This design was run with modified .lib files in place of the original ASAP7 PDK's. Gate delays, capacitances and power were changed (see the excerpt below), so these are not the results of the original ASAP7. The PDK's .lef, .gds and wire RC files are unchanged.

[src/rtl/pipeline_perf_monitor.sv]
// rtl/pipeline_perf_monitor.sv - run/stall/flush/retire event counters with a registered read port
`timescale 1ns/1ps

module pipeline_perf_monitor #(
    parameter int CNT_W       = 32,
    parameter int CYCLE_LIMIT = 30
) (
    input  logic             clk_i,
    input  logic             rst_i,
    input  logic             start_i,
    input  logic             stall_i,
    input  logic             branch_i,
    input  logic             flush_i,
    input  logic             retire_i,
    input  logic             halt_i,
    input  logic             rd_req_i,
    input  logic [1:0]       rd_sel_i,
    output logic             rd_valid_o,
    output logic [CNT_W-1:0] rd_data_o,
    output logic             running_o,
    output logic             done_o
);

    typedef enum logic [1:0] {
        ST_IDLE = 2'd0,
        ST_RUN  = 2'd1,
        ST_DONE = 2'd2
    } state_t;

    localparam logic [CNT_W-1:0] CNT_ONE   = 1;
    localparam logic [CNT_W-1:0] CNT_MAX   = '1;
    localparam logic [CNT_W:0]   LIMIT_ONE = 1;
    localparam logic [CNT_W:0]   LIMIT_V   = (CNT_W+1)'(CYCLE_LIMIT);

    state_t           state_q, state_d;
    logic [CNT_W-1:0] cycle_q, cycle_d;
    logic [CNT_W-1:0] stall_q, stall_d;
    logic [CNT_W-1:0] flush_q, flush_d;
    logic [CNT_W-1:0] retire_q, retire_d;
    logic [CNT_W-1:0] rd_data_q, rd_data_d;
    logic             rd_valid_q, rd_valid_d;
    logic             limit_hit;

    function automatic logic [CNT_W-1:0] sat_inc(input logic [CNT_W-1:0] v, input logic en);
        if (en && (v != CNT_MAX)) begin
            return v + CNT_ONE;
        end
        return v;
    endfunction

    // Compared one bit wider so a limit equal to 2^CNT_W still compares cleanly.
    assign limit_hit = (CYCLE_LIMIT != 0) && (({1'b0, cycle_q} + LIMIT_ONE) == LIMIT_V);

    always_comb begin
        state_d  = state_q;
        cycle_d  = cycle_q;
        stall_d  = stall_q;
        flush_d  = flush_q;
        retire_d = retire_q;
        case (state_q)
            ST_IDLE: begin
                if (start_i) begin
                    state_d = ST_RUN;
                end
            end
            ST_RUN: begin
                cycle_d  = sat_inc(cycle_q, 1'b1);
                stall_d  = sat_inc(stall_q, stall_i & ~branch_i);
                flush_d  = sat_inc(flush_q, flush_i);
                retire_d = sat_inc(retire_q, retire_i);
                if (halt_i || limit_hit) begin
                    state_d = ST_DONE;
                end
            end
            ST_DONE: begin
                state_d = ST_DONE;
            end
            default: begin
                state_d = ST_IDLE;
            end
        endcase
    end

    // Reads return the value held before this edge's count update.
    always_comb begin
        rd_valid_d = rd_req_i;
        rd_data_d  = rd_data_q;
        if (rd_req_i) begin
            case (rd_sel_i)
                2'd0:    rd_data_d = cycle_q;
                2'd1:    rd_data_d = stall_q;
                2'd2:    rd_data_d = flush_q;
                default: rd_data_d = retire_q;
            endcase
        end
    end

    always_ff @(posedge clk_i) begin
        if (rst_i) begin
            state_q    <= ST_IDLE;
            cycle_q    <= '0;
            stall_q    <= '0;
            flush_q    <= '0;
            retire_q   <= '0;
            rd_data_q  <= '0;
            rd_valid_q <= 1'b0;
        end else begin
            state_q    <= state_d;
            cycle_q    <= cycle_d;
            stall_q    <= stall_d;
            flush_q    <= flush_d;
            retire_q   <= retire_d;
            rd_data_q  <= rd_data_d;
            rd_valid_q <= rd_valid_d;
        end
    end

    assign rd_valid_o = rd_valid_q;
    assign rd_data_o  = rd_data_q;
    assign running_o  = (state_q == ST_RUN);
    assign done_o     = (state_q == ST_DONE);

endmodule

[config.mk]
export PLATFORM = asap7
export DESIGN_NAME = pipeline_perf_monitor
export DESIGN_NICKNAME = d
export VERILOG_FILES = /design/src/rtl/pipeline_perf_monitor.sv
export SDC_FILE = /design/constraint.sdc
export NUM_CORES = 1
export LEC_CHECK = 0
export BC_NLDM_LIB_FILES = /design/modified/asap7sc7p5t_AO_RVT_FF_nldm_211120.lib /design/modified/asap7sc7p5t_INVBUF_RVT_FF_nldm_220122.lib /design/modified/asap7sc7p5t_OA_RVT_FF_nldm_211120.lib /design/modified/asap7sc7p5t_SIMPLE_RVT_FF_nldm_211120.lib /design/modified/asap7sc7p5t_SEQ_RVT_FF_nldm_220123.lib
export BUFFER_PORTS_ARGS = -buffer_cell BUFx3_ASAP7_75t_R
export CAP_MARGIN = 10
export CORE_ASPECT_RATIO = 1.4
export CORE_UTILIZATION = 55
export CORNER = BC
export DETAILED_ROUTE_END_ITERATION = 8
export PLACE_DENSITY = 0.77
export SLEW_MARGIN = 20
export SYNTH_ARGS = -nofsm -noshare
export SYNTH_HDL_FRONTEND = slang
export SYNTH_SLANG_ARGS = --single-unit
[constraint.sdc]
# times in ps, capacitances in fF
create_clock -name clk_i -period 257 [get_ports clk_i]
set_input_delay 25.7 -clock clk_i [delete_from_list [all_inputs] [get_ports clk_i]]
set_output_delay 25.7 -clock clk_i [all_outputs]
set_load 3 [all_outputs]
[asap7_excerpts/config.mk]
# From asap7/config.mk (excerpt)
# A value set with ?= is a default, which the design's own settings replace.
export DONT_USE_CELLS          = *x1p*_ASAP7* *xp*_ASAP7*
export DONT_USE_CELLS          += SDF* ICG*
export IO_PLACER_H             ?= M4
export IO_PLACER_V             ?= M5
export MIN_ROUTING_LAYER       ?= M2
export MIN_CLK_ROUTING_LAYER   ?= M4
export MAX_ROUTING_LAYER       ?= M7
[asap7_excerpts/tech.lef]
# From asap7/lef/asap7_tech_1x_201209.lef (excerpt)
LAYER M2
  TYPE ROUTING ;
  DIRECTION HORIZONTAL ;
  WIDTH 0.018 ;
  PITCH 0.045 0.036 ;
END M2
LAYER M3
  TYPE ROUTING ;
  DIRECTION VERTICAL ;
  PITCH 0.036 ;
  WIDTH 0.018 ;
END M3
LAYER M4
  TYPE ROUTING ;
  DIRECTION HORIZONTAL ;
  PITCH 0.048 ;
  WIDTH 0.024 ;
END M4
LAYER M5
  TYPE ROUTING ;
  DIRECTION VERTICAL ;
  PITCH 0.048 ;
  WIDTH 0.024 ;
END M5
LAYER M6
  TYPE ROUTING ;
  DIRECTION HORIZONTAL ;
  PITCH 0.064 ;
  WIDTH 0.032 ;
END M6
LAYER M7
  TYPE ROUTING ;
  DIRECTION VERTICAL ;
  PITCH 0.064 ;
  WIDTH 0.032 ;
  TYPE ROUTING ;
  DIRECTION VERTICAL ;
END M7
# From asap7/lef/asap7sc7p5t_28_R_1x_220121a.lef (excerpt)
SITE asap7sc7p5t
  CLASS CORE ;
  SIZE 0.054 BY 0.270 ;
END asap7sc7p5t
[asap7_excerpts/setRC.tcl]
# From asap7/setRC.tcl (excerpt)
# kohm/um and fF/um, for estimates until the routed wires are extracted.
set_layer_rc -layer M2 -resistance 4.62311E-02 -capacitance 1.84542E-01
set_layer_rc -layer M3 -resistance 3.63251E-02 -capacitance 1.53955E-01
set_layer_rc -layer M4 -resistance 2.03083E-02 -capacitance 1.89434E-01
set_layer_rc -layer M5 -resistance 1.93005E-02 -capacitance 1.71593E-01
set_layer_rc -layer M6 -resistance 1.18619E-02 -capacitance 1.76146E-01
set_layer_rc -layer M7 -resistance 1.25311E-02 -capacitance 1.47030E-01
set_wire_rc -signal -resistance 3.23151E-02 -capacitance 1.73323E-01
set_wire_rc -clock -resistance 5.13971E-02 -capacitance 1.44549E-01
[asap7_excerpts/modified/cells.lib]
/* Modified .lib (not the original ASAP7 values) */
/* Excerpt of the modified library that the flow read. Cells: for some kinds of gate, the type with
   the most instances after synthesis (run 1). It also covers part of the worst setup path after
   layout (run 1). Some of that path's arcs have their delay table, with only the index points near
   the path's slews and loads. The other tables are samples, cut to their first index points. Units
   and nominal conditions, the same in each file, are given once. Other cells, attributes and tables
   are omitted. */
/* /design/modified/asap7sc7p5t_AO_RVT_FF_nldm_211120.lib (modified) */
library (asap7sc7p5t_AO_RVT_FF_nldm_211120) {
  delay_model : table_lookup;
  capacitive_load_unit (1,ff);
  leakage_power_unit : "1pW";
  time_unit : "1ps";
  voltage_unit : "1V";
  input_threshold_pct_fall : 50;
  input_threshold_pct_rise : 50;
  nom_voltage : 0.77;
  output_threshold_pct_fall : 50;
  output_threshold_pct_rise : 50;
  slew_lower_threshold_pct_fall : 10;
  slew_lower_threshold_pct_rise : 10;
  slew_upper_threshold_pct_fall : 90;
  slew_upper_threshold_pct_rise : 90;
  lu_table_template (delay_template_7x7_x1) {
    variable_1 : input_net_transition;
    variable_2 : total_output_net_capacitance;
  }
  cell (AO21x1_ASAP7_75t_R) {
    area : 0.08748;
    leakage_power () {
      value : 127.944;
    }
    pin (Y) {
      direction : output;
      function : "(A1 * A2) + (B)";
      max_capacitance : 46.08;
      timing () {
        related_pin : "A1";
        timing_sense : positive_unate;
        timing_type : combinational;
        cell_rise (delay_template_7x7_x1) {
          index_1 ("5, 10");
          index_2 ("0.72, 1.44, 2.88");
          values ( \
            "8.36774, 9.91141, 12.6764", \
            "8.96356, 10.5097, 13.271" \
          );
        }
      }
    }
    pin (A1) {
      direction : input;
      capacitance : 0.824611;
    }
    pin (A2) {
      direction : input;
      capacitance : 0.84345;
    }
    pin (B) {
      direction : input;
      capacitance : 0.843836;
    }
  }
}
/* /design/modified/asap7sc7p5t_INVBUF_RVT_FF_nldm_220122.lib (modified) */
library (asap7sc7p5t_INVBUF_RVT_FF_nldm_211120) {
  lu_table_template (delay_template_7x7_x1) {
    variable_1 : input_net_transition;
    variable_2 : total_output_net_capacitance;
  }
  cell (BUFx2_ASAP7_75t_R) {
    area : 0.0729;
    leakage_power () {
      value : 128.728;
    }
    pin (Y) {
      direction : output;
      function : "A";
      max_capacitance : 92.16;
      timing () {
        related_pin : "A";
        timing_sense : positive_unate;
        timing_type : combinational;
        cell_rise (delay_template_7x7_x1) {
          index_1 ("5, 10");
          index_2 ("1.44, 2.88");
          values ( \
            "11.678, 13.7827", \
            "13.0813, 15.1805" \
          );
        }
      }
    }
    pin (A) {
      direction : input;
      capacitance : 0.582812;
    }
  }
  cell (INVx1_ASAP7_75t_R) {
    area : 0.04374;
    leakage_power () {
      value : 30.6592;
    }
    pin (Y) {
      direction : output;
      function : "!A";
      max_capacitance : 46.08;
      timing () {
        related_pin : "A";
        timing_sense : negative_unate;
        timing_type : combinational;
        cell_rise (delay_template_7x7_x1) {
          index_1 ("5, 10");
          index_2 ("0.72, 1.44, 2.88");
          values ( \
            "3.24328, 4.47649, 6.89132", \
            "4.16623, 5.52662, 7.93057" \
          );
        }
      }
    }
    pin (A) {
      direction : input;
      capacitance : 0.779436;
    }
  }
}
/* /design/modified/asap7sc7p5t_OA_RVT_FF_nldm_211120.lib (modified) */
library (asap7sc7p5t_OA_RVT_FF_nldm_211120) {
  lu_table_template (delay_template_7x7_x1) {
    variable_1 : input_net_transition;
    variable_2 : total_output_net_capacitance;
  }
  power_lut_template (power_template_7x7_x1) {
    variable_1 : input_transition_time;
    variable_2 : total_output_net_capacitance;
  }
  cell (OA211x2_ASAP7_75t_R) {
    area : 0.11664;
    leakage_power () {
      value : 134.041;
    }
    pin (Y) {
      direction : output;
      function : "(A1 * B * C) + (A2 * B * C)";
      max_capacitance : 92.16;
      timing () {
        related_pin : "A1";
        timing_sense : positive_unate;
        timing_type : combinational;
        cell_rise (delay_template_7x7_x1) {
          index_1 ("5, 10");
          index_2 ("1.44, 2.88, 5.76");
          values ( \
            "20.9077, 24.023, 29.1682", \
            "22.441, 25.4529, 30.6229" \
          );
        }
      }
      internal_power () {
        related_pin : "C";
        when : "(!A1 * A2 * B)";
        rise_power (power_template_7x7_x1) {
          index_1 ("5, 10, 20");
          index_2 ("1.44, 2.88, 5.76");
          values ( \
            "0.186241, 0.191109, 0.198603", \
            "0.184514, 0.189217, 0.196776", \
            "0.18237, 0.186344, 0.188662" \
          );
        }
      }
    }
    pin (A1) {
      direction : input;
      capacitance : 0.519519;
    }
    pin (A2) {
      direction : input;
      capacitance : 0.547602;
    }
    pin (B) {
      direction : input;
      capacitance : 0.419536;
    }
    pin (C) {
      direction : input;
      capacitance : 0.429371;
    }
  }
}
/* /design/modified/asap7sc7p5t_SIMPLE_RVT_FF_nldm_211120.lib (modified) */
library (asap7sc7p5t_SIMPLE_RVT_FF_nldm_250407) {
  lu_table_template (delay_template_7x7) {
    variable_1 : input_net_transition;
    variable_2 : total_output_net_capacitance;
  }
  power_lut_template (power_template_7x7) {
    variable_1 : input_transition_time;
    variable_2 : total_output_net_capacitance;
  }
  cell (AND2x2_ASAP7_75t_R) {
    area : 0.08748;
    cell_leakage_power : 139.826;
    leakage_power () {
      value : 139.826;
    }
    pin (Y) {
      direction : output;
      function : "(A * B)";
      max_capacitance : 92.16;
      timing () {
        related_pin : "B";
        timing_sense : positive_unate;
        timing_type : combinational;
        cell_rise (delay_template_7x7) {
          index_1 ("5, 10, 20");
          index_2 ("1.44, 2.88");
          values ( \
            "15.2802, 17.9172", \
            "16.8078, 19.4333", \
            "19.6077, 22.2319" \
          );
        }
      }
    }
    pin (A) {
      direction : input;
      capacitance : 0.644701;
    }
    pin (B) {
      direction : input;
      capacitance : 0.657793;
    }
  }
  cell (NAND2x1_ASAP7_75t_R) {
    area : 0.08748;
    cell_leakage_power : 92.739;
    leakage_power () {
      value : 92.739;
    }
    pin (Y) {
      direction : output;
      function : "(!A) + (!B)";
      max_capacitance : 46.08;
      timing () {
        related_pin : "A";
        timing_sense : negative_unate;
        timing_type : combinational;
        cell_rise (delay_template_7x7) {
          index_1 ("5, 10");
          index_2 ("0.72, 1.44, 2.88");
          values ( \
            "7.21209, 9.0742, 12.6938", \
            "8.7364, 10.6096, 14.2539" \
          );
        }
      }
      internal_power () {
        related_pin : "B";
        rise_power (power_template_7x7) {
          index_1 ("5, 10");
          index_2 ("0.72, 1.44, 2.88");
          values ( \
            "0.233093, 0.254846, 0.274749", \
            "0.212594, 0.231467, 0.253419" \
          );
        }
      }
    }
    pin (A) {
      direction : input;
      capacitance : 1.10056;
    }
    pin (B) {
      direction : input;
      capacitance : 1.10216;
    }
  }
  cell (NOR2x1_ASAP7_75t_R) {
    area : 0.08748;
    cell_leakage_power : 35.7809;
    leakage_power () {
      value : 35.7809;
    }
    pin (Y) {
      direction : output;
      function : "(!A * !B)";
      max_capacitance : 46.08;
      timing () {
        related_pin : "A";
        timing_sense : negative_unate;
        timing_type : combinational;
        cell_rise (delay_template_7x7) {
          index_1 ("5, 10, 20");
          index_2 ("0.72, 1.44");
          values ( \
            "5.83477, 7.45926", \
            "6.88282, 8.55916", \
            "8.23304, 10.2317" \
          );
        }
      }
    }
    pin (A) {
      direction : input;
      capacitance : 1.1766;
    }
    pin (B) {
      direction : input;
      capacitance : 1.19253;
    }
  }
  cell (OR3x1_ASAP7_75t_R) {
    area : 0.08748;
    cell_leakage_power : 112.85;
    leakage_power () {
      value : 112.85;
    }
    pin (Y) {
      direction : output;
      function : "(A) + (B) + (C)";
      max_capacitance : 46.08;
    }
    pin (A) {
      direction : input;
      capacitance : 0.640621;
    }
    pin (B) {
      direction : input;
      capacitance : 0.600923;
    }
    pin (C) {
      direction : input;
      capacitance : 0.633343;
    }
  }
  cell (OR4x2_ASAP7_75t_R) {
    area : 0.11664;
    pin (Y) {
      direction : output;
      function : "(A) + (B) + (C) + (D)";
      max_capacitance : 92.16;
      timing () {
        related_pin : "C";
        timing_sense : positive_unate;
        timing_type : combinational;
        cell_fall (delay_template_7x7) {
          index_1 ("5, 10, 20, 40");
          index_2 ("2.88, 5.76");
          values ( \
            "33.7314, 38.8683", \
            "34.6122, 39.7523", \
            "36.3058, 41.4459", \
            "39.6217, 44.7701" \
          );
        }
      }
    }
    pin (A) {
      direction : input;
      capacitance : 0.643814;
    }
    pin (B) {
      direction : input;
      capacitance : 0.601691;
    }
    pin (C) {
      direction : input;
      capacitance : 0.599449;
    }
    pin (D) {
      direction : input;
      capacitance : 0.617121;
    }
  }
  cell (OR5x1_ASAP7_75t_R) {
    area : 0.11664;
    pin (Y) {
      direction : output;
      function : "(A) + (B) + (C) + (D) + (E)";
      max_capacitance : 46.08;
      timing () {
        related_pin : "E";
        timing_sense : positive_unate;
        timing_type : combinational;
        cell_fall (delay_template_7x7) {
          index_1 ("20, 40, 80");
          index_2 ("2.88, 5.76, 11.52");
          values ( \
            "41.2808, 49.593, 64.0314", \
            "43.6307, 51.9738, 66.42", \
            "46.83, 55.2919, 69.9144" \
          );
        }
      }
    }
    pin (A) {
      direction : input;
      capacitance : 0.555993;
    }
    pin (B) {
      direction : input;
      capacitance : 0.512028;
    }
    pin (C) {
      direction : input;
      capacitance : 0.510065;
    }
    pin (D) {
      direction : input;
      capacitance : 0.510462;
    }
    pin (E) {
      direction : input;
      capacitance : 0.550416;
    }
  }
  cell (OR5x2_ASAP7_75t_R) {
    area : 0.13122;
    pin (Y) {
      direction : output;
      function : "(A) + (B) + (C) + (D) + (E)";
      max_capacitance : 92.16;
      timing () {
        related_pin : "E";
        timing_sense : positive_unate;
        timing_type : combinational;
        cell_fall (delay_template_7x7) {
          index_1 ("10, 20");
          index_2 ("1.44, 2.88");
          values ( \
            "38.8364, 42.3477", \
            "40.2473, 43.7567" \
          );
        }
      }
    }
    pin (A) {
      direction : input;
      capacitance : 0.555918;
    }
    pin (B) {
      direction : input;
      capacitance : 0.512092;
    }
    pin (C) {
      direction : input;
      capacitance : 0.510143;
    }
    pin (D) {
      direction : input;
      capacitance : 0.510021;
    }
    pin (E) {
      direction : input;
      capacitance : 0.551155;
    }
  }
  cell (XNOR2x2_ASAP7_75t_R) {
    area : 0.16038;
    cell_leakage_power : 219.198;
    leakage_power () {
      value : 219.198;
    }
    pin (Y) {
      direction : output;
      function : "(A * B) + (!A * !B)";
      max_capacitance : 92.16;
    }
    pin (A) {
      direction : input;
      capacitance : 1.38527;
    }
    pin (B) {
      direction : input;
      capacitance : 1.29836;
    }
  }
  cell (XOR2x2_ASAP7_75t_R) {
    area : 0.16038;
    pin (Y) {
      direction : output;
      function : "(A * !B) + (!A * B)";
      max_capacitance : 92.16;
      timing () {
        related_pin : "B";
        timing_sense : non_unate;
        timing_type : combinational;
        cell_rise (delay_template_7x7) {
          index_1 ("20, 40, 80");
          index_2 ("1.44, 2.88, 5.76");
          values ( \
            "31.7546, 34.6928, 39.7008", \
            "36.7148, 39.6399, 44.6414", \
            "43.9456, 46.8746, 51.8856" \
          );
        }
      }
    }
    pin (A) {
      direction : input;
      capacitance : 1.27466;
    }
    pin (B) {
      direction : input;
      capacitance : 1.38463;
    }
  }
}
/* /design/modified/asap7sc7p5t_SEQ_RVT_FF_nldm_220123.lib (modified) */
library (asap7sc7p5t_SEQ_RVT_FF_nldm_220123) {
  lu_table_template (delay_template_7x7) {
    variable_1 : input_net_transition;
    variable_2 : total_output_net_capacitance;
  }
  power_lut_template (passive_power_template_7x1) {
    variable_1 : input_transition_time;
  }
  cell (DFFHQNx1_ASAP7_75t_R) {
    area : 0.2916;
    leakage_power () {
      value : 170.289;
    }
    pin (QN) {
      direction : output;
      function : "IQN";
      max_capacitance : 46.08;
      timing () {
        related_pin : "CLK";
        timing_sense : non_unate;
        timing_type : rising_edge;
        cell_fall (delay_template_7x7) {
          index_1 ("10, 20");
          index_2 ("0.72, 1.44, 2.88, 5.76");
          values ( \
            "22.2724, 24.6293, 28.4427, 34.2896", \
            "24.0643, 26.4218, 30.2312, 36.0801" \
          );
        }
      }
    }
    pin (CLK) {
      direction : input;
      capacitance : 0.568991;
      internal_power () {
        when : "(!D * !QN)";
        fall_power (passive_power_template_7x1) {
          index_1 ("5, 10");
          values ( \
            "0.861327, 0.854374" \
          );
        }
      }
    }
    pin (D) {
      direction : input;
      capacitance : 0.677272;
    }
    ff (IQN,IQNN) {
      clocked_on : "CLK";
      next_state : "!D";
    }
  }
}
Results with the modified .lib:
# Yosys cells after proc, flatten, opt, wreduce, memory -nomap -nowiden
# Cells that the tools add are included.
dict set report classes {
  n_mux 16
  n_eq_ne 11
  n_reduce_logical 11
  add_sub_neg 5
  bitwise 2
}
# op count
set op_table {}
lappend op_table {{32-bit by 1-bit adder with 32-bit output, second input constant} 4}
lappend op_table {{32-bit 2-to-1 mux} 4}
lappend op_table {{32-bit inequality test, second input constant} 4}
lappend op_table {{32-bit one-hot mux with 3 select lines} 1}
lappend op_table {{32-bit by 1-bit adder with 33-bit output, second input constant} 1}
lappend op_table {{33-bit by 5-bit == test with 1-bit output, second input constant} 1}
lappend op_table {{2-bit AND reduction} 5}
lappend op_table {{1-bit 2-to-1 mux} 8}
lappend op_table {{2-bit one-hot mux with 3 select lines} 1}
lappend op_table {{2-bit by 1-bit == test with 1-bit output, second input constant} 2}
lappend op_table {{2-bit == test, second input constant} 2}
lappend op_table {{2-bit logical NOT} 2}
lappend op_table {{2-bit 2-to-1 mux} 2}
lappend op_table {{1-bit logical AND} 3}
lappend op_table {{2-bit by 1-bit inequality test with 1-bit output, second input constant} 1}
lappend op_table {{2-bit inequality test, second input constant} 1}
lappend op_table {{1-bit AND} 1}
lappend op_table {{1-bit logical OR} 1}
lappend op_table {{1-bit inverter} 1}
dict set report word_totals {
  regBits 163
  out_inout_bits 35
}

# Longest topological paths before layout
# Gate-level depths: netlist (run 1).
dict set report logic_depth {
  word_depth 6
  mapped_depth 9
  ltp_nobuf 7
}

# Worst setup path before layout (run 1)
# No wires, ideal clock.
dict set report synth_path {
  path_type {register to register}
  startpoint {reg retire_q[16]}
  endpoint {reg retire_q[29]}
  setup_slack_ps 6.9
  period_less_slack_ps 250.1
  t_required_ps 247.0
  n_path_buf 0
  stages_incl_launch_ff 7
  arrival_time_ps 240.1
  path_cell_list {DFFHQNx1 > OR5x2 > OR4x2 > OR5x1 > OR5x1 > XOR2x2 > AND2x2}
}
dict set report synth_via {
  elab_chain_cells 5
  elab_cells_between_ends 7
  classes_between {1 x add/sub; 1 x eq/ne; 3 x mux; 2 x reduce/logical}
}
# element line
set synth_lines {}
lappend synth_lines {{start: declaration} 39} ;# logic [CNT_W-1:0] retire_q, retire_d;
lappend synth_lines {{start signal: assignment} 112} ;# retire_q <= retire_d;
lappend synth_lines {{parallel branches: the longest is 5 deep, another holds 32-bit by 1-bit adder with 32-bit output} -}
# Parallel ways; which one is timed is not known. The select of a mux whose other input is x is not followed.
# A chain may end at the register's enable or synchronous reset.

# Worst setup path in the final report (run 1)
dict set report layout_path {
  startpoint {reg retire_q[18]}
  endpoint {reg retire_q[29]}
}
# Same word-level chain as after synthesis.

# Use of the excerpt's cells after synthesis (run 1)
# lib_cell count total_area_um2
set synth_cell_usage {}
lappend synth_cell_usage {DFFHQNx1 163 47.531}
lappend synth_cell_usage {INVx1 87 3.805}
lappend synth_cell_usage {NAND2x1 75 6.561}
lappend synth_cell_usage {BUFx2 70 5.103}
lappend synth_cell_usage {AND2x2 65 5.686}
lappend synth_cell_usage {AO21x1 56 4.899}
lappend synth_cell_usage {OA211x2 54 6.299}
lappend synth_cell_usage {OR3x1 51 4.461}
lappend synth_cell_usage {XNOR2x2 28 4.491}
lappend synth_cell_usage {NOR2x1 28 2.449}
lappend synth_cell_usage {OR5x1 23 2.683}
lappend synth_cell_usage {XOR2x2 13 2.085}
lappend synth_cell_usage {OR4x2 2 0.233}
lappend synth_cell_usage {OR5x2 1 0.131}
lappend synth_cell_usage {{other types (25)} 302 36.202}
lappend synth_cell_usage {total 1018 132.620}

# Slew, load and delay along the final worst setup path (run 1)
# Loads are pin plus wire capacitance. Wire resistance can move a delay away from a plain table lookup.
dict set report layout_path_start {
  path_type {register to register}
  launch_clock_arrival_ps 59.5
}
# lib_cell arc edges wire_delay_in_ps in_slew_ps output_load_fF arc_delay_ps
set layout_path_arcs {}
lappend layout_path_arcs {DFFHQNx1 {CLK -> QN} {rise -> fall} 0.0 13.6 2.79 28.8}
lappend layout_path_arcs {OR5x2 {E -> Y} {fall -> fall} 0.1 16.3 1.41 39.6}
lappend layout_path_arcs {OR4x2 {C -> Y} {fall -> fall} 0.1 13.2 4.29 37.5}
lappend layout_path_arcs {OR5x1 {D -> Y} {fall -> fall} 0.4 20.0 2.88 41.0}
lappend layout_path_arcs {OR5x1 {E -> Y} {fall -> fall} 0.1 22.6 4.13 45.0}
lappend layout_path_arcs {XOR2x2 {B -> Y} {fall -> rise} 0.4 29.6 0.74 32.7}
lappend layout_path_arcs {AND2x2 {B -> Y} {rise -> rise} 0.1 8.0 0.94 15.3}
dict set report layout_path_end {
  arrival_time_ps 300.6
  t_required_ps 308.3
  setup_slack_ps 7.7
}

Results with the modified .lib:
==> results of run 1 <==
## stage by stage
step                      instance area, um^2  instances
after floorplan                         132.6       1018
after global placement                  140.3       1181
after detailed placement                140.3       1181
after CTS                               145.0       1214
after global routing                    145.0       1214
final                                   145.0       1214
## how the worst min path moves through the flow
| stage | start | endpoint | slack (ps) | depth (start not counted) |
|---|---|---|---|---|
| 2_1_floorplan | flush_q[26] | flush_q[26] | 25 | 1 |
| 3_3_place_gp | flush_q[26] | flush_q[26] | 25 | 1 |
| 3_5_place_dp | flush_q[26] | flush_q[26] | 26 | 1 |
| 4_1_cts | halt_i | state_q[1] | 6 | 5 |
| 5_1_grt | halt_i | state_q[1] | 6 | 5 |
| 6_report | halt_i | state_q[1] | 8 | 5 |
## state kept, by name, summed over array words and instances, names as in the netlist
| name | flops |
|---|---|
| cycle_q | 32 |
| flush_q | 32 |
| rd_data_o | 32 |
| rd_valid_o | 1 |
| retire_q | 32 |
| stall_q | 32 |
| state_q | 2 |
## cell families (layout without fill, tap and decap cells)
group,after synthesis,count (layout),synth area share
AOI/OAI and AO/OA,233,233,0.2221
xor gates and xnor gates,41,41,0.04958
buffers and inverters,163,225,0.07157
DFF,163,163,0.3584
and+or+nand+nor,418,418,0.2984
## synthesized netlist by cell type, types with 3 or more instances
master,n,area share
AOI221x1,3,0.0046
XNOR2x2,28,0.034
OR2x2,30,0.020
OR5x1,23,0.020
OA222x2,32,0.042
BUFx3,5,0.0033
AND2x2,65,0.043
AOI211x1,5,0.0066
NOR2x1,28,0.018
AO21x1,56,0.037
OR3x1,51,0.034
AND5x1,8,0.0070
AND4x1,9,0.0069
AO31x2,9,0.016
BUFx2,70,0.038
XOR2x2,13,0.016
INVx1,87,0.029
OA211x2,54,0.047
NOR3x1,14,0.017
OR4x1,41,0.032
NAND2x1,75,0.049
DFFHQNx1,163,0.36
AND3x1,65,0.043
OAI21x1,38,0.033
AOI21x1,19,0.017
OA21x2,8,0.0062
OA31x2,3,0.0049
## timing repair
item,4_1_cts,5_1_grt
hold buffers,1,0
endpoints found under the setup margin,0,0
endpoints found under the hold margin,1,0
resized for setup,0,0
setup buffers,0,0
## worst register-to-register path, stage delays in order (launching register included)
cell and delay [ps]:
DFFHQNx1 29, OR5x2 40, OR4x2 38, OR5x1 41, OR5x1 45, XOR2x2 33
AND2x2 15
## power by group through the flow
stage | Clock (mW) | Sequential (mW) | Combinational (mW)
2_1_floorplan | 0 | 1.20 | 0.183
3_3_place_gp | 0 | 1.21 | 0.228
3_5_place_dp | 0 | 1.21 | 0.228
4_1_cts | 0.997 | 1.17 | 0.229
5_1_grt | 1.03 | 1.17 | 0.238
6_report | 0.993 | 1.17 | 0.230
## area by class of cell
type,count,area share
clock buffers,20,0.02533
clock inverters,12,0.006634
repair buffers,106,0.06584
well taps,134,0.02694
multi-input cells,692,0.5212
inverters,87,0.02634
flip-flops and latches,163,0.3277
## layer usage
layer / global-route usage / share of wire / up-vias
M1: - / - / 3747
M2: 0.2320 / 0.35 / 5321
M3: 0.2441 / 0.54 / 528
M4: 0.02287 / 0.088 / 76
M5: 0.02774 / 0.025 / 0
M6: 0 / 0 / 0
M7: 0 / 0 / -
## cell usage in the layout, fill, tap and decap left out, types with 23 or more instances in the layout
cell type / count
OR2x2: 30
NOR2x1: 28
OA222x2: 32
BUFx3: 100
AND3x1: 65
DFFHQNx1: 163
OAI21x1: 38
AND2x2: 65
NAND2x1: 75
INVx1: 86
XNOR2x2: 28
OR4x1: 41
AO21x1: 56
OR5x1: 23
OA211x2: 54
OR3x1: 51
==> flow_summary_export.csv, run 1 <==
group,metric,value,unit
outcome,outcome,"finished, final reports clean",
sta,finalMaxSlewViolations,0,
floorplanning,die-area,308.1,um^2
route,route.detailed.drc,0,
sta,maxSlewHeadroom,0.5376,
route,routed-via-count,9672,
setup_path,cpPeakStageDelay,45,ps
setup_path,crit_end,"retire_q[29]",
setup_path,startpoint_type,"flip-flop",
power,leakagePower,126.8,nW
sta,setup_viol_count_final,0,
layout,regArea,47.53,um^2
sta,layout_min_cycle_time,249.3,ps
sta,holdWs,8.343,ps
global_routing,grt_overflow,0,
route,wl_m3,1.485,mm
route,firstDrtPassIters,4,
route,wirelength_m2,976,um
synth,ys_seq_elements,163,
sta,final_hold_viol_count,0,
layout,fillers,1221,
place,post-place-ws,10.29,ps
clocking,cts_buffer_depth,2,
setup_path,rr_worst_depth,6,
sta,worst-slew-pin-transition,148.0,ps
synth,yosysWarnings,1,
power,switching_share,0.2335,
setup_path,worstPathRequired,308,ps
sta,max_freq,4012,MHz
floorplanning,fp.dieH,20.37,um
synth,syn_avg_cell_area,0.1303,um^2
synth,synth_cell_types,39,
floorplanning,rows,67,
synth,synth_cells,1018,
setup_path,end_kind,"flip-flop",
setup_path,critPathLaunch,"retire_q[18]",
setup_path,critPathSlowestCell,"OR5x1",
setup_path,r2r-start,"retire_q[18]",
sta,fin_skew,4.929,ps
place,portBuffers,45,
layout,multi_input_area,75.60,um^2
global_routing,grt_pass1_wl,4.315,mm
global_routing,grt_usage,0.1095,
setup_path,crit_chain,"OR5x2 -> OR4x2 -> OR5x1 -> OR5x1 -> XOR2x2 -> AND2x2",
setup_path,crit_arrival,301,ps
global_routing,grt_pass1_vias,8828,
route,drt_iter0_markers,238,
synth,synthFlopType,"DFFHQNx1",
min_path,hp-class,"input pin to flip-flop",
synth,syn_nets,1029,
setup_path,crit_type,"flip-flop to flip-flop",
power,intPower,1.837,mW
setup_path,critical_path_buf_inv_count,0,
power,vdd_drop_max,6774,uV
floorplanning,initial_core_util,0.5610,
clocking,cts-buffers-inserted,17,
clocking,cts-root-buf,"BUFx4",
sta,rsz0062_at_grt,"no",
layout,n_antenna_cell,0,
synth,ys_seq_area_frac,0.3584,
synth,async_flop_share,0,
power,p_sw,0.5596,mW
power,power.total,2.396,mW
layout,layout-drive-gt1-share,0.3611,
place,place_congestion,0.6377,
floorplanning,die_x,15.12,um
clocking,h-tree-depth,4,
power,seqPwrFrac,0.489,
route,routed-wl-m4,245,um
sta,fin_tns_setup,0,ps
floorplanning,core-area,236.4,um^2
route,antenna_left,0,
sta,min_period_over_period,0.9699,
layout,nets,1078,
clocking,clock_sinks,163,
global_routing,grt_max_degree,53,
setup_path,cp_max_fo,5,
power,clkPwrFrac,0.415,
setup_path,r2r_slack,8,ps
layout,final_util,0.6135,
setup_path,worstReg2RegEnd,"retire_q[29]",
clocking,clock_latency,60,ps
setup_path,critPathTopFamily,"simple AND/OR/NAND/NOR gates",
layout,synthToLayoutAreaGrowth,9.367,%
power,power.share.combinational,0.096,
floorplanning,io_pins,46,
route,viasPerCell,7.967,
flow_run,drv_cap,0,
clocking,clk_pin_slew,14,ps
sta,fin_ws,7.748,ps
setup_path,worst_path_most_repeated_cell,"OR5x1",
clocking,tritoncts,"built",
synth,synth_area,132.6,um^2
setup_path,cp.depth,6,
power,power.density,16520,nW/um^2
route,routedWlPerCell,2.286,um
place,hpwl,2.071,mm
route,totalWireLength,2.775,mm
Power figures use the tool's default switching activity.
==> inputs of run 2 (changes only) <==
CORE_MARGIN = 2   (was default)
RECOVER_POWER = 25   (was default)
SLEW_MARGIN = 25   (was 20)
Results with the modified .lib:
==> flow_summary_export.csv, run 2 (synthesized netlist as in run 1, its figures left out) <==
group,metric,value,unit
outcome,outcome,"finished, final reports clean",
sta,fin_tns_setup,0,ps
power,vdd_drop_max,7086,uV
power,intPower,1.830,mW
setup_path,end_kind,"flip-flop",
flow_run,drv_cap,0,
setup_path,critPathTopFamily,"simple AND/OR/NAND/NOR gates",
sta,rsz0062_at_grt,"no",
sta,min_period_over_period,0.9571,
sta,worst-slew-pin-transition,153.1,ps
global_routing,grt_max_degree,47,
setup_path,cpPeakStageDelay,44,ps
clocking,postCtsSetupRepairBufs,0,
setup_path,crit_arrival,298,ps
route,viasPerCell,7.964,
clocking,cts-buffers-inserted,17,
place,place_inst,1188,
floorplanning,core-area,236.4,um^2
setup_path,worst_path_most_repeated_cell,"OR5x1",
floorplanning,die-area,383.1,um^2
sta,layout_min_cycle_time,246.0,ps
place,post-place-ws,11.53,ps
power,switching_share,0.2393,
layout,layout-drive-gt1-share,0.3658,
min_path,hp-class,"input pin to flip-flop",
sta,maxSlewHeadroom,0.5216,
min_path,min_from,"halt_i",
setup_path,cp_max_fo,5,
setup_path,critPathLaunch,"retire_q[18]",
route,routed-via-count,9732,
place,place_congestion,0.6129,
global_routing,grt_pass1_wl,4.461,mm
layout,layout.cells.most_common,"DFFHQNx1",
clocking,clk_pin_slew,14,ps
power,leakagePower,126.7,nW
sta,fin_ws,11.04,ps
setup_path,critPathSlowestCell,"OR5x1",
sta,final_hold_viol_count,0,
layout,n_antenna_cell,0,
sta,fin_skew,7.731,ps
global_routing,grt_pass1_vias,8789,
route,totalWireLength,2.878,mm
floorplanning,die_x,17.12,um
sta,holdWs,6.607,ps
sta,setup_viol_count_final,0,
place,portBuffers,45,
route,firstDrtPassIters,4,
clocking,cts-root-buf,"BUFx4",
floorplanning,fp.dieH,22.37,um
layout,instances_no_fill,1222,
clocking,clock_latency,62,ps
power,power.share.combinational,0.093,
route,antenna_left,0,
setup_path,startpoint_type,"flip-flop",
clocking,cts_resized,0,
clocking,clock_sinks,163,
power,power.density,16520,nW/um^2
power,clkPwrFrac,0.420,
clocking,tritoncts,"built",
floorplanning,rows,67,
sta,finalMaxSlewViolations,0,
clocking,cts_buffer_depth,2,
clocking,h-tree-depth,4,
setup_path,critical_path_buf_inv_count,0,
global_routing,grt_usage,0.08918,
power,seqPwrFrac,0.487,
power,p_sw,0.5758,mW
sta,max_freq,4066,MHz
route,route.detailed.drc,0,
layout,synthToLayoutAreaGrowth,9.839,%
place,hpwl,2.155,mm
setup_path,crit_type,"flip-flop to flip-flop",
floorplanning,io_pins,46,
global_routing,grt_overflow,0,
setup_path,r2r-start,"retire_q[18]",
layout,layout.cells.most_common_list,"DFFHQNx1, INVx1, NAND2x1, BUFx3",
layout,nets,1086,
route,drt_iter0_markers,268,
floorplanning,initial_core_util,0.5610,
setup_path,crit_chain,"OR5x2 -> OR4x2 -> OR5x1 -> OR5x1 -> XOR2x2 -> AND2x2",
setup_path,worstPathRequired,309,ps
clocking,ctsHoldBuffers,2,
route,routedWlPerCell,2.355,um
## run 2: cell count changes in the layout (fill, tap and decap cells not counted), sizes merged
cell     before  now
INV          99   98
BUF         126  133
CKINVDC       0    2
## run 2: area by class of cell
type	count	area [um^2]
clock buffers	19	3.558
multi-input cells	692	75.60
repair buffers	114	9.667
fillers	1295	90.73
flip-flops and latches	163	47.53
well taps	134	3.907
clock inverters	13	1.589
inverters	87	3.820
## run 2: through the flow
step	total power, mW	utilization	area (um^2)
floorplan	1.386	-	132.6
global placement	1.437	0.5962	140.9
detailed placement	1.438	0.5962	140.9
CTS	2.415	0.6186	146.2
global route	2.444	0.6162	145.7
finish	2.406	0.6162	145.7
## run 2: path summary, 6_finish.rpt
kind | endpoint | slack, ps | cells after the start
max | retire_q[29] | 11 | 6
max reg2reg | retire_q[29] | 11 | 6
min | state_q[1] | 7 | 5
min reg2reg | flush_q[26] | 26 | 1
## run 2: routing by layer
metal / GRT usage / part of all wire / wire length [um] / vias up
M2: 0.1881 / 0.34 / 991 / 5354
M4: 0.01990 / 0.092 / 264 / 73
M6: 0 / 0 / 0 / 0
M3: 0.1986 / 0.54 / 1557 / 540
M5: 0.02157 / 0.022 / 64 / 2
M7: 0 / 0 / 0 / -
M1: - / - / - / 3763
## run 2: power groups by stage
stage,logic (mW),registers [mW],clock network (mW)
after floorplan,0.183,1.20,0
after global placement,0.229,1.21,0
after detailed placement,0.230,1.21,0
after CTS,0.231,1.17,1.01
after global routing,0.233,1.17,1.04
final,0.224,1.17,1.01
## run 2: tightest hold or removal path, stage by stage
cell and delay, ps:
BUFx2 10, BUFx3 11, AND3x1 11, AO21x1 9, AO31x2 6
==> inputs of run 3 (changes only) <==
CTS_BUF_LIST = BUFx4_ASAP7_75t_R BUFx8_ASAP7_75t_R BUFx16f_ASAP7_75t_R   (was default)
Results with the modified .lib:
==> flow_summary_export.csv, run 3 (synthesized netlist as in run 1, its figures left out) <==
group,metric,value,unit
setup_path,crit_type,"flip-flop to flip-flop",
power,seqPwrFrac,0.420,
floorplanning,die-area,383.1,um^2
min_path,holdPathStages,4,
sta,fin_tns_setup,0,ps
setup_path,end_kind,"flip-flop",
layout,fillers,1252,
clocking,cts-buffers-inserted,17,
setup_path,worstPathRequired,321,ps
power,vdd_drop_max,6754,uV
layout,regArea,47.53,um^2
power,leakagePower,130.7,nW
sta,setup_viol_count_final,0,
layout,n_antenna_cell,0,
floorplanning,fp.dieH,22.37,um
layout,synthToLayoutAreaGrowth,11.61,%
clocking,clock_latency,73,ps
clocking,tritoncts,"built",
place,hpwl,2.155,mm
global_routing,grt_usage,0.09004,
layout,multi_input_area,75.60,um^2
setup_path,crit_arrival,312,ps
sta,fin_skew,5.701,ps
sta,maxSlewHeadroom,0.5427,
clocking,cts_buffer_depth,2,
sta,final_hold_viol_count,0,
route,antenna_left,0,
clocking,clk_pin_slew,12,ps
route,totalWireLength,2.891,mm
global_routing,grt_max_degree,47,
clocking,cts-root-buf,"BUFx4",
power,p_sw,0.6247,mW
layout,layout.cells.most_common_list,"DFFHQNx1, BUFx3, INVx1, NAND2x1",
floorplanning,core-area,236.4,um^2
sta,worst-slew-pin-transition,146.3,ps
place,portBuffers,45,
clocking,h-tree-depth,4,
power,intPower,2.175,mW
power,power.density,18920,nW/um^2
layout,layout.cells.most_common,"DFFHQNx1",
place,post-place-ws,11.53,ps
floorplanning,rows,67,
sta,min_period_over_period,0.9658,
setup_path,rr_worst_depth,6,
route,routedWlPerCell,2.362,um
layout,nets,1088,
floorplanning,io_pins,46,
flow_run,drv_cap,0,
floorplanning,initial_core_util,0.5610,
sta,layout_min_cycle_time,248.2,ps
global_routing,grt_overflow,0,
route,route.detailed.drc,0,
route,routed-via-count,9706,
power,power.share.combinational,0.082,
sta,max_freq,4029,MHz
layout,layout-drive-gt1-share,0.3670,
global_routing,grt_pass1_vias,8799,
global_routing,grt_pass1_wl,4.497,mm
place,place_congestion,0.6129,
min_path,hp-class,"input pin to flip-flop",
sta,fin_ws,8.801,ps
setup_path,startpoint_type,"flip-flop",
power,switching_share,0.2231,
power,clkPwrFrac,0.499,
route,viasPerCell,7.930,
sta,finalMaxSlewViolations,0,
route,drt_iter0_markers,309,
clocking,clock_sinks,163,
setup_path,cp_max_fo,5,
route,firstDrtPassIters,5,
sta,rsz0062_at_grt,"no",
floorplanning,die_x,17.12,um
outcome,outcome,"finished, final reports clean",
==> run 3: metrics by stage <==
step                hold slack (ps)  power, mW  std cells    util  cell area [um^2]
global route                  1.721      2.844       1224  0.6261             148.0
CTS                           1.652      2.808       1224  0.6275             148.3
global placement              25.62      1.437       1188  0.5962             140.9
detailed placement            25.84      1.438       1188  0.5962             140.9
finish                        4.738      2.800       1224  0.6261             148.0
floorplan                     24.58      1.386       1018       -             132.6
==> run 3: layout make-up <==
cell class	instances	area share
sequential	163	0.3211
multi-input combinational	692	0.5107
inverter	87	0.02581
clock inverter	13	0.01074
clock buffer	19	0.03723
timing repair buffer	116	0.06797
tap	134	0.02640
==> run 3: final timing paths <==
kind	start	to	slack [ps]
worst max-delay path	retire_q[18]	retire_q[29]	9
worst min-delay path	start_i	state_q[0]	5
worst min register to register	flush_q[26]	flush_q[26]	26
worst max register to register	retire_q[18]	retire_q[29]	9
==> run 3: per-layer routing <==
metal  wire [um]  vias to the layer above  share of wire  global-route usage
M7             0                        -              0                   0
M3          1553                      556           0.54              0.1980
M4           269                       74          0.093             0.01870
M6             0                        0              0                   0
M1             -                     3767              -                   -
M5            75                        0          0.026             0.02415
M2           992                     5309           0.34              0.1921
==> run 3: worst max-delay path, cell delays in order, from the launching register on <==
cell	delay [ps]
DFFHQNx1	29
OR5x2	40
OR4x2	37
OR5x1	40
OR5x1	45
XOR2x2	33
AND2x2	15
==> run 3: what timing repair did <==
| item | 4_1_cts | 5_1_grt |
|---|---|---|
| hold buffers | 4 | 0 |
| hold endpoints to repair | 17 | 0 |
| setup buffers | 0 | 0 |
| resized for setup | 0 | 0 |
==> run 3: power by group through the flow <==
stage,Sequential (mW),Combinational (mW),Clock [mW]
after floorplan,1.20,0.183,0
after global placement,1.21,0.229,0
after detailed placement,1.21,0.230,0
after CTS,1.18,0.233,1.40
after global routing,1.17,0.237,1.43
final,1.17,0.228,1.40
